## src/rtl/fifo_pkg.sv

```systemverilog
// fifo_pkg: shared helpers for the parametrised synchronous FIFO.
//   ptr_w(depth) - pointer width for a given depth (at least 1 bit)
//   cnt_w(depth) - occupancy counter width, able to hold 0..depth
//   fifo_err_t   - sticky error flag pair {overflow, underflow}
package fifo_pkg;

  function automatic int ptr_w(input int depth);
    return (depth > 1) ? $clog2(depth) : 1;
  endfunction

  function automatic int cnt_w(input int depth);
    return $clog2(depth + 1);
  endfunction

  typedef struct packed {
    logic overflow;
    logic underflow;
  } fifo_err_t;

endpackage

```

## src/rtl/sync_fifo_param_if.sv

```systemverilog
// sync_fifo_param_if: producer/consumer bundle of the synchronous FIFO.
//   master modport - the FIFO user: drives data_in, push, pop, clear_err
//   slave modport  - the FIFO itself: drives data_out, status flags, count,
//                    sticky overflow/underflow
interface sync_fifo_param_if
  import fifo_pkg::*;
#(
  parameter int FIFO_DEPTH = 5,
  parameter int FIFO_WIDTH = 8
);
  logic [FIFO_WIDTH-1:0]            data_in;
  logic                             push;
  logic                             pop;
  logic                             clear_err;
  logic [FIFO_WIDTH-1:0]            data_out;
  logic                             empty;
  logic                             full;
  logic                             almost_empty;
  logic                             almost_full;
  logic [cnt_w(FIFO_DEPTH)-1:0]     count;
  logic                             overflow;
  logic                             underflow;

  modport master (
    output data_in, push, pop, clear_err,
    input  data_out, empty, full, almost_empty, almost_full, count,
           overflow, underflow
  );

  modport slave (
    input  data_in, push, pop, clear_err,
    output data_out, empty, full, almost_empty, almost_full, count,
           overflow, underflow
  );
endinterface

```

## src/rtl/fifo_mem.sv

```systemverilog
// fifo_mem: DEPTH x WIDTH register array, one synchronous write port and
// one asynchronous read port. Contents are never reset.
//   clk   - clock
//   we    - write enable
//   waddr - write address
//   wdata - write data
//   raddr - read address
//   rdata - read data (combinational from raddr)
module fifo_mem
  import fifo_pkg::*;
#(
  parameter int DEPTH = 5,
  parameter int WIDTH = 8
) (
  input  logic                    clk,
  input  logic                    we,
  input  logic [ptr_w(DEPTH)-1:0] waddr,
  input  logic [WIDTH-1:0]        wdata,
  input  logic [ptr_w(DEPTH)-1:0] raddr,
  output logic [WIDTH-1:0]        rdata
);
  logic [WIDTH-1:0] mem [DEPTH];

  always_ff @(posedge clk) begin
    if (we) mem[waddr] <= wdata;
  end

  assign rdata = mem[raddr];
endmodule

```

## src/rtl/sync_fifo_param.sv

```systemverilog
// sync_fifo_param: parametrised synchronous FIFO with arbitrary depth,
// occupancy count, almost-full/almost-empty thresholds and sticky
// overflow/underflow flags.
//   clk   - clock, all logic on posedge
//   reset - synchronous, active-low
//   bus   - sync_fifo_param_if.slave: data_in/push/pop/clear_err in,
//           data_out/empty/full/almost_empty/almost_full/count/
//           overflow/underflow out
// Build option: define FIFO_FWFT_EN for first-word-fall-through reads
// (data_out shows the head word combinationally, 0 while empty). Without
// it, data_out is registered and updates one cycle after an accepted pop.
module sync_fifo_param
  import fifo_pkg::*;
#(
  parameter int FIFO_DEPTH = 5,
  parameter int FIFO_WIDTH = 8,
  parameter int AF_THRESH  = 4,
  parameter int AE_THRESH  = 1
) (
  input  logic               clk,
  input  logic               reset,
  sync_fifo_param_if.slave   bus
);
  localparam int PW = ptr_w(FIFO_DEPTH);
  localparam int CW = cnt_w(FIFO_DEPTH);

  typedef logic [PW-1:0] ptr_t;
  typedef logic [CW-1:0] cnt_t;

  localparam cnt_t DEPTH_C = cnt_t'(FIFO_DEPTH);
  localparam cnt_t AF_C    = cnt_t'(AF_THRESH);
  localparam cnt_t AE_C    = cnt_t'(AE_THRESH);
  localparam ptr_t LAST_C  = ptr_t'(FIFO_DEPTH - 1);

  // Pointers wrap explicitly so depth need not be a power of two.
  function automatic ptr_t ptr_inc(input ptr_t p);
    return (p == LAST_C) ? '0 : p + ptr_t'(1);
  endfunction

  ptr_t                  wr_ptr_q, rd_ptr_q;
  cnt_t                  count_q;
  fifo_err_t             err_q, err_new;
  logic                  empty_w, full_w;
  logic                  push_ok, pop_ok;
  logic [FIFO_WIDTH-1:0] rd_data;

  assign empty_w = (count_q == '0);
  assign full_w  = (count_q == DEPTH_C);

  // A pop frees a slot in the same cycle, so a full FIFO still accepts a
  // push paired with a pop; an empty FIFO never honours the pop.
  always_comb begin
    pop_ok  = bus.pop & ~empty_w;
    push_ok = bus.push & (~full_w | pop_ok);
    err_new = '0;
    err_new.overflow  = bus.push & ~push_ok;
    err_new.underflow = bus.pop & empty_w;
  end

  fifo_mem #(
    .DEPTH (FIFO_DEPTH),
    .WIDTH (FIFO_WIDTH)
  ) u_mem (
    .clk   (clk),
    .we    (push_ok),
    .waddr (wr_ptr_q),
    .wdata (bus.data_in),
    .raddr (rd_ptr_q),
    .rdata (rd_data)
  );

  always_ff @(posedge clk) begin
    if (!reset) begin
      wr_ptr_q <= '0;
      rd_ptr_q <= '0;
      count_q  <= '0;
      err_q    <= '0;
    end else begin
      if (push_ok) wr_ptr_q <= ptr_inc(wr_ptr_q);
      if (pop_ok)  rd_ptr_q <= ptr_inc(rd_ptr_q);
      case ({push_ok, pop_ok})
        2'b10:   count_q <= count_q + cnt_t'(1);
        2'b01:   count_q <= count_q - cnt_t'(1);
        default: count_q <= count_q;
      endcase
      // A fresh error in the same cycle as clear_err keeps its flag set.
      err_q <= (bus.clear_err ? fifo_err_t'('0) : err_q) | err_new;
    end
  end

  assign bus.empty        = empty_w;
  assign bus.full         = full_w;
  assign bus.almost_empty = (count_q <= AE_C);
  assign bus.almost_full  = (count_q >= AF_C);
  assign bus.count        = count_q;
  assign bus.overflow     = err_q.overflow;
  assign bus.underflow    = err_q.underflow;

`ifdef FIFO_FWFT_EN
  assign bus.data_out = empty_w ? '0 : rd_data;
`else
  // ---- stage p1: registered read data ----
  logic [FIFO_WIDTH-1:0] dout_p1;

  always_ff @(posedge clk) begin
    if (!reset)      dout_p1 <= '0;
    else if (pop_ok) dout_p1 <= rd_data;
  end

  assign bus.data_out = dout_p1;
`endif
endmodule

```

## src/flat_wrapper.sv

```systemverilog
// flat-port wrapper written by rule: the top's interface ports become plain ports
module sync_fifo_param_flat import fifo_pkg::*;
#(
  parameter int FIFO_DEPTH = 5,
  parameter int FIFO_WIDTH = 8,
  parameter int AF_THRESH  = 4,
  parameter int AE_THRESH  = 1
)
  (clk, reset, bus_data_in, bus_push, bus_pop, bus_clear_err, bus_data_out, bus_empty, bus_full, bus_almost_empty, bus_almost_full, bus_count, bus_overflow, bus_underflow);
  sync_fifo_param_if #(.FIFO_DEPTH(FIFO_DEPTH), .FIFO_WIDTH(FIFO_WIDTH)) bus_i ();
  input  logic clk;
  input  logic reset;
  input wire logic [$bits(bus_i.data_in)-1:0] bus_data_in;
  input wire logic [$bits(bus_i.push)-1:0] bus_push;
  input wire logic [$bits(bus_i.pop)-1:0] bus_pop;
  input wire logic [$bits(bus_i.clear_err)-1:0] bus_clear_err;
  output wire logic [$bits(bus_i.data_out)-1:0] bus_data_out;
  output wire logic [$bits(bus_i.empty)-1:0] bus_empty;
  output wire logic [$bits(bus_i.full)-1:0] bus_full;
  output wire logic [$bits(bus_i.almost_empty)-1:0] bus_almost_empty;
  output wire logic [$bits(bus_i.almost_full)-1:0] bus_almost_full;
  output wire logic [$bits(bus_i.count)-1:0] bus_count;
  output wire logic [$bits(bus_i.overflow)-1:0] bus_overflow;
  output wire logic [$bits(bus_i.underflow)-1:0] bus_underflow;
  assign bus_i.data_in = bus_data_in;
  assign bus_i.push = bus_push;
  assign bus_i.pop = bus_pop;
  assign bus_i.clear_err = bus_clear_err;
  assign bus_data_out = bus_i.data_out;
  assign bus_empty = bus_i.empty;
  assign bus_full = bus_i.full;
  assign bus_almost_empty = bus_i.almost_empty;
  assign bus_almost_full = bus_i.almost_full;
  assign bus_count = bus_i.count;
  assign bus_overflow = bus_i.overflow;
  assign bus_underflow = bus_i.underflow;
  sync_fifo_param #(.FIFO_DEPTH(FIFO_DEPTH), .FIFO_WIDTH(FIFO_WIDTH), .AF_THRESH(AF_THRESH), .AE_THRESH(AE_THRESH)) u_core (.clk(clk), .reset(reset), .bus(bus_i));
endmodule
```

## config.mk

```make
export PLATFORM = ihp-sg13g2
export DESIGN_NAME = sync_fifo_param_flat
export DESIGN_NICKNAME = d
export VERILOG_FILES = /design/src/rtl/fifo_pkg.sv /design/src/rtl/sync_fifo_param_if.sv /design/src/rtl/fifo_mem.sv /design/src/rtl/sync_fifo_param.sv /design/src/flat_wrapper.sv
export SDC_FILE = /design/constraint.sdc
export NUM_CORES = 1
export LEC_CHECK = 0
export BUFFER_PORTS_ARGS = -buffer_cell sg13g2_buf_2
export CAP_MARGIN = 20
export CORE_MARGIN = 22
export CORE_UTILIZATION = 58
export CTS_CLUSTER_DIAMETER = 40
export DETAILED_ROUTE_END_ITERATION = 6
export GPL_TIMING_DRIVEN = 0
export PLACE_DENSITY = 0.8
export SYNTH_ARGS = -nofsm -noshare
export SYNTH_HDL_FRONTEND = slang
export SYNTH_SLANG_ARGS = --single-unit
```

## constraint.sdc

```tcl
create_clock -name clk -period 1.7 [get_ports clk]
set_clock_uncertainty 0.2 [all_clocks]
set_input_delay 0.34 -clock clk [delete_from_list [all_inputs] [get_ports clk]]
set_output_delay 0.34 -clock clk [all_outputs]
set_load 0.01 [all_outputs]
```

==> results of run 1 <==
[through the flow]
step	instances	setup slack [ns]	total power (W)
3_5_place_dp	329	0.0448	0.00281
4_1_cts	352	0.000216	0.00392
3_3_place_gp	321	0.162	0.00278
6_report	358	0.0567	0.00391
2_1_floorplan	292	0.435	0.00268
5_1_grt	358	0.000139	0.00405
[synth_stat cells]
library cell / n / area share
tiehi: 1 / 0.0014
nor3_1: 2 / 0.0035
mux2_1: 57 / 0.20
a22oi_1: 2 / 0.0042
or3_2: 1 / 0.0028
and3_1: 1 / 0.0025
nor2_1: 10 / 0.014
dfrbpq_1: 59 / 0.56
and2_1: 12 / 0.021
a221oi_1: 10 / 0.028
nor2b_1: 5 / 0.0088
a21oi_2: 1 / 0.0028
nand3b_1: 1 / 0.0025
nand2b_1: 3 / 0.0053
buf_1: 5 / 0.0071
nand2_2: 4 / 0.0085
a21oi_1: 16 / 0.028
mux2_2: 2 / 0.0078
nand2_1: 7 / 0.0099
a21o_1: 1 / 0.0025
nand3_1: 2 / 0.0035
buf_2: 2 / 0.0035
o21ai_1: 15 / 0.026
nor3_2: 1 / 0.0032
or2_1: 1 / 0.0018
nor2_2: 2 / 0.0042
buf_16: 2 / 0.018
inv_1: 6 / 0.0064
xnor2_1: 2 / 0.0056
buf_4: 1 / 0.0028
[report_power, final]
group / switching, W / internal [W]
Clock: 0.000391 / 0.000715
Combinational: 0.000171 / 0.000266
Sequential: 0.000101 / 0.00226
[logic make-up (layout without fill, tap and decap cells)]
family | after synthesis | count (layout)
simple gates | 52 | 52
buf+inv | 16 | 82
xor+xnor | 2 | 2
other cells | 1 | 59
mux | 59 | 59
compound gates | 45 | 45
flops | 59 | 59
[worst min-delay path: cells and delay by family]
family / cells / cell delay (ns)
compound gates: 1 / 0.05
simple gates: 1 / 0.03
buf+inv: 2 / 0.08
[layout make-up]
type,count,share of cell area
inverter,6,0.00513
sequential,59,0.454
buffer,10,0.0251
clock buffer,17,0.0615
clock inverter,5,0.00427
multi-input combinational,158,0.322
tie,59,0.0672
timing repair buffer,44,0.0610
[metal layers]
metal,vias to the layer above,part of all wire,GRT usage
Metal1,1077,-,-
Metal3,42,0.41,0.0977
Metal2,850,0.56,0.172
Metal4,0,0.024,0
Metal5,-,0,0
[state kept, by name, indices dropped and copies added (netlist names)]
register	cells
u_core.bus.count	3
u_core.bus.underflow	1
u_core.u_mem.mem	40
u_core.wr_ptr_q	3
u_core.rd_ptr_q	3
u_core.bus.data_out	8
u_core.bus.overflow	1
[final timing paths]
path / start / end / cells past startpoint
max: u_core.bus.count[2]$_SDFFE_PN0P_ / bus_empty / 4
min: bus_clear_err / u_core.bus.overflow$_SDFF_PN0_ / 4
max reg2reg: u_core.bus.count[2]$_SDFFE_PN0P_ / u_core.bus.data_out[5]$_SDFFE_PN0P_ / 8
min reg2reg: u_core.bus.overflow$_SDFF_PN0_ / u_core.bus.overflow$_SDFF_PN0_ / 2
[repair_timing]
| action | 4_1_cts | 5_1_grt |
|---|---|---|
| hold buffers | 1 | 0 |
| setup buffers | 0 | 6 |
| hold endpoints to repair | 1 | 0 |
| endpoints found under the setup margin | 1 | 5 |
| pin swaps | 1 | 3 |
| resized for setup | 0 | 4 |
==> parameters.txt, run 1 <==
Parameter                              Value

Yosys
  Yosys reg bits ... 59
  Post-synthesis cell area ... 5140 µm²
  Xor/xnor cell area share of the yosys netlist ... 0.00565
  Main combinational cell family by area after synthesis ... multiplexers
  Share of synthesized cell area in and, or, nand and nor gates ... 0.0918
  Fraction of synthesized area in multiplexers ... 0.209
  Compound-gate portion of the synthesized area ... 0.0925
  Count of cell types in the netlist ... 30
  Warning count from the yosys run ... 1
  Gate count of the mapped netlist ... 234
  Average cell area after synthesis ... 22.0 µm²
  Post-synthesis sequential area ratio ... 0.562

Finish
  Most common cell after layout, fill and taps aside ... tiehi
  Core Util, Final ... 0.750
  Final-layout fill cell count ... 372
  Final-stage net count ... 368
  Highest-count cells in the layout ignoring fill and taps ... 59 x tiehi, 58 x dfrbpq_1, 57 x mux2_1
  Total area of sequential cells ... 2890 µm²
  Fraction of final layout cells with drive strength greater than 1 ... 0.187
  Finished Cell Area ... 6370 µm²
  Number of antenna repair diodes ... 0
  Combined area of the multi-input logic cells ... 2050 µm²
  Syn-to-layout area delta ... 23.9%

Timing
  Clock period minus final worst setup slack ... 1.64 ns
  Unrepaired setup endpoints after global routing ... no
  Share of the cycle needed by the critical path after routing ... 0.967
  Slew at the pin with the worst max-slew slack ... 0.440 ns
  Highest clock rate ... 609 MHz
  Relative max-transition margin ... 0.824
  Final number of hold-violating endpoints ... 0
  Hold slack final ... 0.0254 ns
  Total count of max-transition violations in the final report ... 0
  Pins over their fanout limit ... 1
  Final setup viols ... 0
  Setup tns final ... 0 ns

Routing
  DRC ... 0
  Total routed wirelength ... 8740 µm
  Average wire per cell in the routed design ... 24.4 µm
  Metal4 WL ... 208 µm
  Wl on Metal2 ... 4920 µm
  Routed Antenna Nets ... 0
  Routed vias ... 1969
  Mean number of vias per cell ... 5.50
  Metal3 Routed Length ... 3610 µm
  Number of optimization iterations in the first detailed-route pass ... 4
  DRC marker count from the first detailed-route iteration ... 101

Clocking
  CTS Sinks ... 59
  Maximum number of buffers from clock root to sink ... 2
  H-tree levels ... 4
  Clk pin slew, worst setup/hold paths ... 0.03 ns
  Clock tree from TritonCTS ... built
  Worst-Skew Late Latency ... 0.33 ns
  Number of clock buffers inserted by TritonCTS ... 17
  Clk Tree Root Cell ... buf_4

Power
  Maximum VDD drop ... 4.77 mV
  Total power per unit cell area ... 614 nW/µm²
  Cell leakage power ... 174 nW

Worst setup path
  Worst path max stage delay ... 0.21 ns
  Largest delay contributor family on the critical path ... buffers and inverters
  CP max FO ... 8
  Most common cell type on the critical path ... buf_2
  Slowest library cell on the worst path ... dfrbpq_1
  Critical path capture point type ... primary output
  Worst endpoint required time ... 1.16 ns
  Type of element launching the critical path ... register
  Worst path arrival time ... 1.10 ns
  Cell-by-cell trace of the critical path ... buf_16, buf_2, nor3_2, buf_2
  CP Buf/Inv Count ... 3
  Worst reg2reg setup slack ... 0.16 ns
  Critical path class ... register to primary output

Floorplan
  # Taps ... 0
  DIE AREA ... 19100 µm²
  Height of the die ... 138 µm
  Initial Utilization ... 0.605
  Die W ... 138 µm
  Num ports ... 30
  Placeable core region ... 8490 µm²
  Number of placement rows ... 24

Placement
  GPL Wtd Cong ... 0.494
  Post-DP Area ... 5880 µm²
  Detail Placement HPWL ... 6250 µm
  Count of buffers inserted at the top-level ports ... 29

Global routing
  Overall track demand over capacity in global routing ... 0.0652
  Antenna violations before repair ... 0
  Via count of the first global-routing pass ... 2019
  Overall overflow remaining after global route ... 0
  First-pass GRT wire length ... 13500 µm
  Largest net degree at the start of global routing ... 17

Worst hold path
  Path category of the worst min-delay check ... primary input to register

Outcome
  Failing checks ... max-fanout violations
  Result of the run ... complete, but fails checks

Job
  MaxCap Viol Count ... 0
No activity file was read; power rests on OpenSTA's default activity.
==> inputs of run 2 (changes only) <==
--- a/config.mk
+++ b/config.mk
@@ -8,3 +8,3 @@
 export BUFFER_PORTS_ARGS = -buffer_cell sg13g2_buf_2
-export CAP_MARGIN = 20
+export CAP_MARGIN = 25
 export CORE_MARGIN = 22
@@ -17,2 +17,3 @@
 export SYNTH_HDL_FRONTEND = slang
+export SYNTH_HIERARCHICAL = 1
 export SYNTH_SLANG_ARGS = --single-unit
==> constraint.sdc (replaced) <==
create_clock -name clk -period 1.7 [get_ports clk]
set_clock_uncertainty 0.2 [all_clocks]
set_input_delay 0.17 -clock clk [delete_from_list [all_inputs] [get_ports clk]]
set_output_delay 0.17 -clock clk [all_outputs]
set_load 0.01 [all_outputs]
==> parameters.txt, run 2 <==
Parameter                              Value

Timing
  Slew at the pin with the worst max-slew slack ... 0.282 ns (-0.158 ns)
  Pins over their fanout limit ... 1 (unchanged)
  Highest clock rate ... 629 MHz (+3.4%)
  Share of the cycle needed by the critical path after routing ... 0.935 (-0.0317)
  Final setup viols ... 0 (unchanged)
  Unrepaired setup endpoints after global routing ... no
  Final number of hold-violating endpoints ... 0 (unchanged)
  Total count of max-transition violations in the final report ... 0 (unchanged)
  Relative max-transition margin ... 0.887 (+0.0630)
  Clock period minus final worst setup slack ... 1.59 ns (-0.0539 ns)

Worst setup path
  CP max FO ... 8 (unchanged)
  Critical path capture point type ... register
  Critical path class ... register to register
  Type of element launching the critical path ... register
  Worst path arrival time ... 1.60 ns (+0.50 ns)
  Worst endpoint required time ... 1.71 ns (+0.55 ns)

Floorplan
  Initial Utilization ... 0.590 (-0.0152)
  Placeable core region ... 9030 µm² (+6.3%)
  Height of the die ... 140 µm (+1.2%)
  # Taps ... 0 (unchanged)
  Number of placement rows ... 25 (+4.2%)
  DIE AREA ... 19600 µm² (+2.5%)
  Die W ... 140 µm (+1.2%)
  Num ports ... 30 (unchanged)

Global routing
  Via count of the first global-routing pass ... 2236 (+11%)
  Overall overflow remaining after global route ... 0 (unchanged)
  First-pass GRT wire length ... 14000 µm (+3.8%)
  Largest net degree at the start of global routing ... 17 (unchanged)
  Overall track demand over capacity in global routing ... 0.0663 (+0.00110)
  Antenna violations before repair ... 0 (unchanged)

Finish
  Number of antenna repair diodes ... 0 (unchanged)
  Largest register by flop count ... u_core/u_mem/mem
  Finished Cell Area ... 6810 µm² (+7.0%)
  Most common cell after layout, fill and taps aside ... mux2_1
  Flip-flop count of the largest register after layout ... 40 (unchanged)
  Syn-to-layout area delta ... 27.9%
  Final-layout fill cell count ... 378 (+1.6%)
  Highest-count cells in the layout ignoring fill and taps ... 67 x mux2_1, 59 x dfrbpq_1, 59 x tiehi
  Fraction of final layout cells with drive strength greater than 1 ... 0.185 (-0.00206)
  Core Util, Final ... 0.755 (+0.00476)
  Final-stage net count ... 399 (+8.4%)

Routing
  Average wire per cell in the routed design ... 22.3 µm (-8.6%)
  Highest routing layer actually used ... Metal4
  Metal3 Routed Length ... 3710 µm (+2.9%)
  Metal4 WL ... 106 µm (-49%)
  Mean number of vias per cell ... 5.23 (-4.8%)
  DRC marker count from the first detailed-route iteration ... 84 (-17%)
  Routed vias ... 2036 (+3.4%)
  Routed Antenna Nets ... 0 (unchanged)
  Wl on Metal2 ... 4860 µm (-1.2%)
  DRC ... 0 (unchanged)
  Number of optimization iterations in the first detailed-route pass ... 4 (unchanged)
  Total routed wirelength ... 8680 µm (-0.65%)

Power
  Maximum VDD drop ... 3.18 mV (-33%)
  Total power per unit cell area ... 572 nW/µm² (-6.9%)
  PnR Total Power ... 0.00389 W (-0.35%)
  Cell leakage power ... 192 nW (+10%)

Yosys
  Gate count of the mapped netlist ... 253 (+8.1%)
  Cell taking the most area after synthesis ... dfrbpq_1
  Post-synthesis sequential area ratio ... 0.543 (-0.0197)
  Top cells by count, synth ... 67 x mux2_1, 59 x dfrbpq_1, 24 x nor2_1, 14 x o21ai_1, 12 x nand2b_1
  Most frequent cell after synthesis ... mux2_1
  Count of cell types in the netlist ... 29 (-3.3%)
  Yosys reg bits ... 59 (unchanged)
  Top area cells in the synthesized netlist ... dfrbpq_1 54%, mux2_1 23%, nor2_1 3.3%
  Top flip-flop cell by instance count after synthesis ... dfrbpq_1
  Warning count from the yosys run ... 5 (+4)
  Average cell area after synthesis ... 21.1 µm² (-4.1%)
  Proportion of netlist area held by the largest area contributor ... 0.543 (-0.0197)
  Post-synthesis cell area ... 5330 µm² (+3.6%)

Outcome
  Result of the run ... complete, but fails checks
  Failing checks ... max-fanout violations

Placement
  Detail Placement HPWL ... 6140 µm (-1.7%)
  Count of buffers inserted at the top-level ports ... 29 (unchanged)
  GPL Wtd Cong ... 0.500 (+1.2%)
  Post-DP Area ... 6070 µm² (+3.2%)

Clocking
  Worst-Skew Late Latency ... 0.33 ns (about the same)
  CTS Sinks ... 59 (unchanged)
  Number of clock buffers inserted by TritonCTS ... 17 (unchanged)
  Clock tree from TritonCTS ... built
  Clk Tree Root Cell ... buf_4
  H-tree levels ... 4 (unchanged)
  Maximum number of buffers from clock root to sink ... 2 (unchanged)
  Clk pin slew, worst setup/hold paths ... 0.03 ns (about the same)

Worst hold path
  Path category of the worst min-delay check ... register to register

Job
  MaxCap Viol Count ... 0 (unchanged)
run 2: cell count changes after synthesis, sizes merged, moves of 2 or more:
cell    previous run  this run
a21oi             17         8
a221oi            10         1
inv                6         8
mux2              59        67
nand2             11         6
nand2b             3        13
nand3b             1         3
nor2              12        26
nor2b              5         8
nor3               3         5
xnor2              2         0
run 2: logic make-up after synthesis:
family | share of synthesized area
XOR/XNOR | 0.00272
flip-flops | 0.543
AO/OA/AOI/OAI | 0.0487
buffers and inverters | 0.0429
multiplexers | 0.228
AND/OR/NAND/NOR | 0.132
other | 0.00272
run 2: cell type report:
cell class | instances | area, µm² | area share
flip-flops and latches | 59 | 2890 | 0.424
multi-input cells | 173 | 2200 | 0.322
repair buffers | 57 | 650 | 0.0953
tie cells | 59 | 428 | 0.0628
clock buffers | 17 | 392 | 0.0575
plain buffers | 11 | 185 | 0.0272
inverters | 8 | 45.4 | 0.00666
clock inverters | 5 | 27.2 | 0.00399
run 2: critical path, cell delays in order, from the launching register on:
cell and delay [ns]:
dfrbpq_1 0.21, buf_16 0.09, buf_2 0.11, and2_1 0.09, a21o_1 0.15, inv_2 0.08, nand2_2 0.09, nor3_2 0.13
buf_4 0.15, mux2_1 0.16
run 2: final timing paths:
check	start	endpoint	slack [ns]	cells past startpoint
hold reg to reg	u_core/u_mem/mem[4][5]$_DFFE_PP_	u_core/u_mem/mem[4][5]$_DFFE_PP_	0.12	1
setup reg to reg	u_core/bus.count[0]$_SDFFE_PN0P_	u_core/u_mem/mem[1][1]$_DFFE_PP_	0.11	9
setup / recovery	u_core/bus.count[0]$_SDFFE_PN0P_	u_core/u_mem/mem[1][1]$_DFFE_PP_	0.11	9
hold / removal	u_core/u_mem/mem[4][5]$_DFFE_PP_	u_core/u_mem/mem[4][5]$_DFFE_PP_	0.12	1
run 2: repair_timing:
| item | CTS | global route |
|---|---|---|
| hold endpoints to repair | 51 | 0 |
| pin swaps | 4 | 0 |
| hold buffers | 13 | 0 |
| gates resized for setup | 0 | 6 |
| setup buffers | 6 | 0 |
| endpoints found under the setup margin | 32 | 39 |
run 2: metrics by stage:
step                TNS, ns  setup slack, ns  hold WS, ns  cells
finish                    0            0.111        0.116    389
global placement          0           0.0247        0.106    339
CTS                       0           0.0138        0.118    389
floorplan                 0            0.230       0.0544    310
detailed placement    -2.36           -0.177        0.109    348
global route              0           0.0263        0.124    389
run 2: per-layer routing:
layer | global-route usage | vias to the layer above
Metal1 | - | 1125
Metal2 | 0.175 | 887
Metal3 | 0.0995 | 24
Metal4 | 0 | 0
Metal5 | 0 | -
run 2: power breakdown:
part	internal, W	total, W	switching, W
clock	0.000716	0.00111	0.000396
combinational	0.000312	0.000483	0.000171
sequential	0.00221	0.00230	0.0000870
==> inputs of run 3 (changes only) <==
--- a/constraint.sdc
+++ b/constraint.sdc
@@ -4,2 +4,2 @@
 set_output_delay 0.17 -clock clk [all_outputs]
-set_load 0.01 [all_outputs]
+set_load 0.1 [all_outputs]
==> parameters.txt, run 3 (synthesis results as in run 2) <==
Parameter                              Value

Power
  Maximum VDD drop ... 5.76 mV (+81%)
  Total power per unit cell area ... 589 nW/µm² (+3.0%)
  Cell leakage power ... 190 nW (-1.4%)
  PnR Total Power ... 0.00406 W (+4.2%)

Clocking
  H-tree levels ... 4 (unchanged)
  Clk pin slew, worst setup/hold paths ... 0.03 ns (about the same)
  Number of clock buffers inserted by TritonCTS ... 17 (unchanged)
  Clock tree from TritonCTS ... built
  Worst-Skew Late Latency ... 0.32 ns (about the same)
  Clk Tree Root Cell ... buf_4
  CTS Sinks ... 59 (unchanged)
  Maximum number of buffers from clock root to sink ... 2 (unchanged)

Global routing
  Overall overflow remaining after global route ... 0 (unchanged)
  Antenna violations before repair ... 0 (unchanged)
  Largest net degree at the start of global routing ... 17 (unchanged)
  Via count of the first global-routing pass ... 2186 (-2.2%)
  Overall track demand over capacity in global routing ... 0.0665 (+0.000208)
  First-pass GRT wire length ... 14000 µm (unchanged)

Routing
  Number of optimization iterations in the first detailed-route pass ... 4 (unchanged)
  Routed vias ... 2027 (-0.44%)
  Wl on Metal2 ... 4700 µm (-3.5%)
  Mean number of vias per cell ... 5.08 (-2.9%)
  Metal3 Routed Length ... 3740 µm (+0.73%)
  Total routed wirelength ... 8670 µm (-0.15%)
  Average wire per cell in the routed design ... 21.7 µm (-2.7%)
  DRC marker count from the first detailed-route iteration ... 102 (+21%)
  Metal4 WL ... 234 µm (+120%)
  DRC ... 0 (unchanged)
  Routed Antenna Nets ... 0 (unchanged)

Floorplan
  DIE AREA ... 19600 µm² (unchanged)
  Placeable core region ... 9030 µm² (unchanged)
  Number of placement rows ... 25 (unchanged)
  Die W ... 140 µm (unchanged)
  Num ports ... 30 (unchanged)
  Initial Utilization ... 0.590 (unchanged)
  Height of the die ... 140 µm (unchanged)
  # Taps ... 0 (unchanged)

Worst hold path
  Path category of the worst min-delay check ... register to register

Timing
  Highest clock rate ... 621 MHz (-1.4%)
  Relative max-transition margin ... 0.886 (-0.00110)
  Pins over their fanout limit ... 1 (unchanged)
  Crit path setup slack, layout ... 0.0887 ns (-0.0219 ns)
  Final number of hold-violating endpoints ... 0 (unchanged)
  Clock period minus final worst setup slack ... 1.61 ns (+0.0219 ns)
  Slew at the pin with the worst max-slew slack ... 0.285 ns (+0.00275 ns)
  Share of the cycle needed by the critical path after routing ... 0.948 (+0.0129)
  Total count of max-transition violations in the final report ... 0 (unchanged)
  Unrepaired setup endpoints after global routing ... no
  Final setup viols ... 0 (unchanged)

Worst setup path
  Critical path capture point type ... register
  Type of element launching the critical path ... register
  Critical path class ... register to register
  Worst endpoint required time ... 1.71 ns (about the same)
  CP max FO ... 8 (unchanged)
  Worst path arrival time ... 1.62 ns (+0.02 ns)

Placement
  Count of buffers inserted at the top-level ports ... 29 (unchanged)
  Setup WS pre-CTS ... -0.144 ns (+0.0326 ns)
  GPL Wtd Cong ... 0.506 (+1.2%)
  Post-DP Area ... 6080 µm² (+0.15%)
  Detail Placement HPWL ... 6260 µm (+2.0%)

Outcome
  Result of the run ... complete, but fails checks
  Failing checks ... max-fanout violations

Job
  MaxCap Viol Count ... 0 (unchanged)

Finish
  Most common cell after layout, fill and taps aside ... mux2_1
  Fraction of final layout cells with drive strength greater than 1 ... 0.185 (+0.000374)
  Final-stage net count ... 399 (unchanged)
  Highest-count cells in the layout ignoring fill and taps ... 67 x mux2_1, 59 x tiehi, 56 x dfrbpq_1
  Finished Cell Area ... 6890 µm² (+1.1%)
  Largest register by flop count ... u_core/u_mem/mem
  Flip-flop count of the largest register after layout ... 40 (unchanged)
  Number of antenna repair diodes ... 0 (unchanged)
  Syn-to-layout area delta ... 29.4%
-- run 3: path summary, 6_finish.rpt --
kind	end	startpoint	slack, ns	cells after the start
setup / recovery	u_core/bus.data_out[2]$_SDFFE_PN0P_	u_core/bus.count[2]$_SDFFE_PN0P_	0.09	8
hold / removal	u_core/u_mem/mem[4][5]$_DFFE_PP_	u_core/u_mem/mem[4][5]$_DFFE_PP_	0.12	1
setup reg to reg	u_core/bus.data_out[2]$_SDFFE_PN0P_	u_core/bus.count[2]$_SDFFE_PN0P_	0.09	8
hold reg to reg	u_core/u_mem/mem[4][5]$_DFFE_PP_	u_core/u_mem/mem[4][5]$_DFFE_PP_	0.12	1
-- run 3: final cells by class --
cell class	instances	area [µm²]
tie cells	59	428
plain buffers	11	185
clock buffers	27	464
flip-flops and latches	59	2900
repair buffers	57	646
multi-input cells	173	2200
fillers	362	2130
inverters	8	45.4
clock inverters	5	27.2
-- run 3: what timing repair did --
item / in CTS / in global routing
hold endpoints to repair: 51 / 0
setup buffers: 5 / 1
gates resized for setup: 0 / 4
endpoints found under the setup margin: 23 / 39
hold buffers: 13 / 0
pin swaps: 3 / 2
-- run 3: critical path, stage by stage, from the launching register on --
cell and delay [ns]:
dfrbpq_2 0.19, buf_8 0.07, buf_1 0.13, nor3_2 0.20, nand2b_1 0.13, buf_8 0.08
buf_1 0.20, mux2_1 0.21, and2_1 0.07
-- run 3: through the flow --
step           instances  utilization  setup TNS [ns]  hold WS [ns]
3_5_place_dp         348        0.673           -2.02         0.107
2_1_floorplan        310            -           -1.30        0.0543
3_3_place_gp         339        0.666               0         0.106
6_report             399        0.764               0         0.115
5_1_grt              399        0.764               0         0.123
4_1_cts              398        0.760               0         0.119
-- run 3: power breakdown --
part	total [W]	internal (W)	switching [W]
logic	0.000569	0.000312	0.000257
clock network	0.00119	0.000781	0.000406
registers	0.00230	0.00221	0.0000890
-- run 3: layer usage --
metal,global-route usage,vias to the layer above,part of all wire
Metal5,0,-,0
Metal4,0,0,0.027
Metal3,0.101,33,0.43
Metal2,0.173,859,0.54
Metal1,-,1135,-
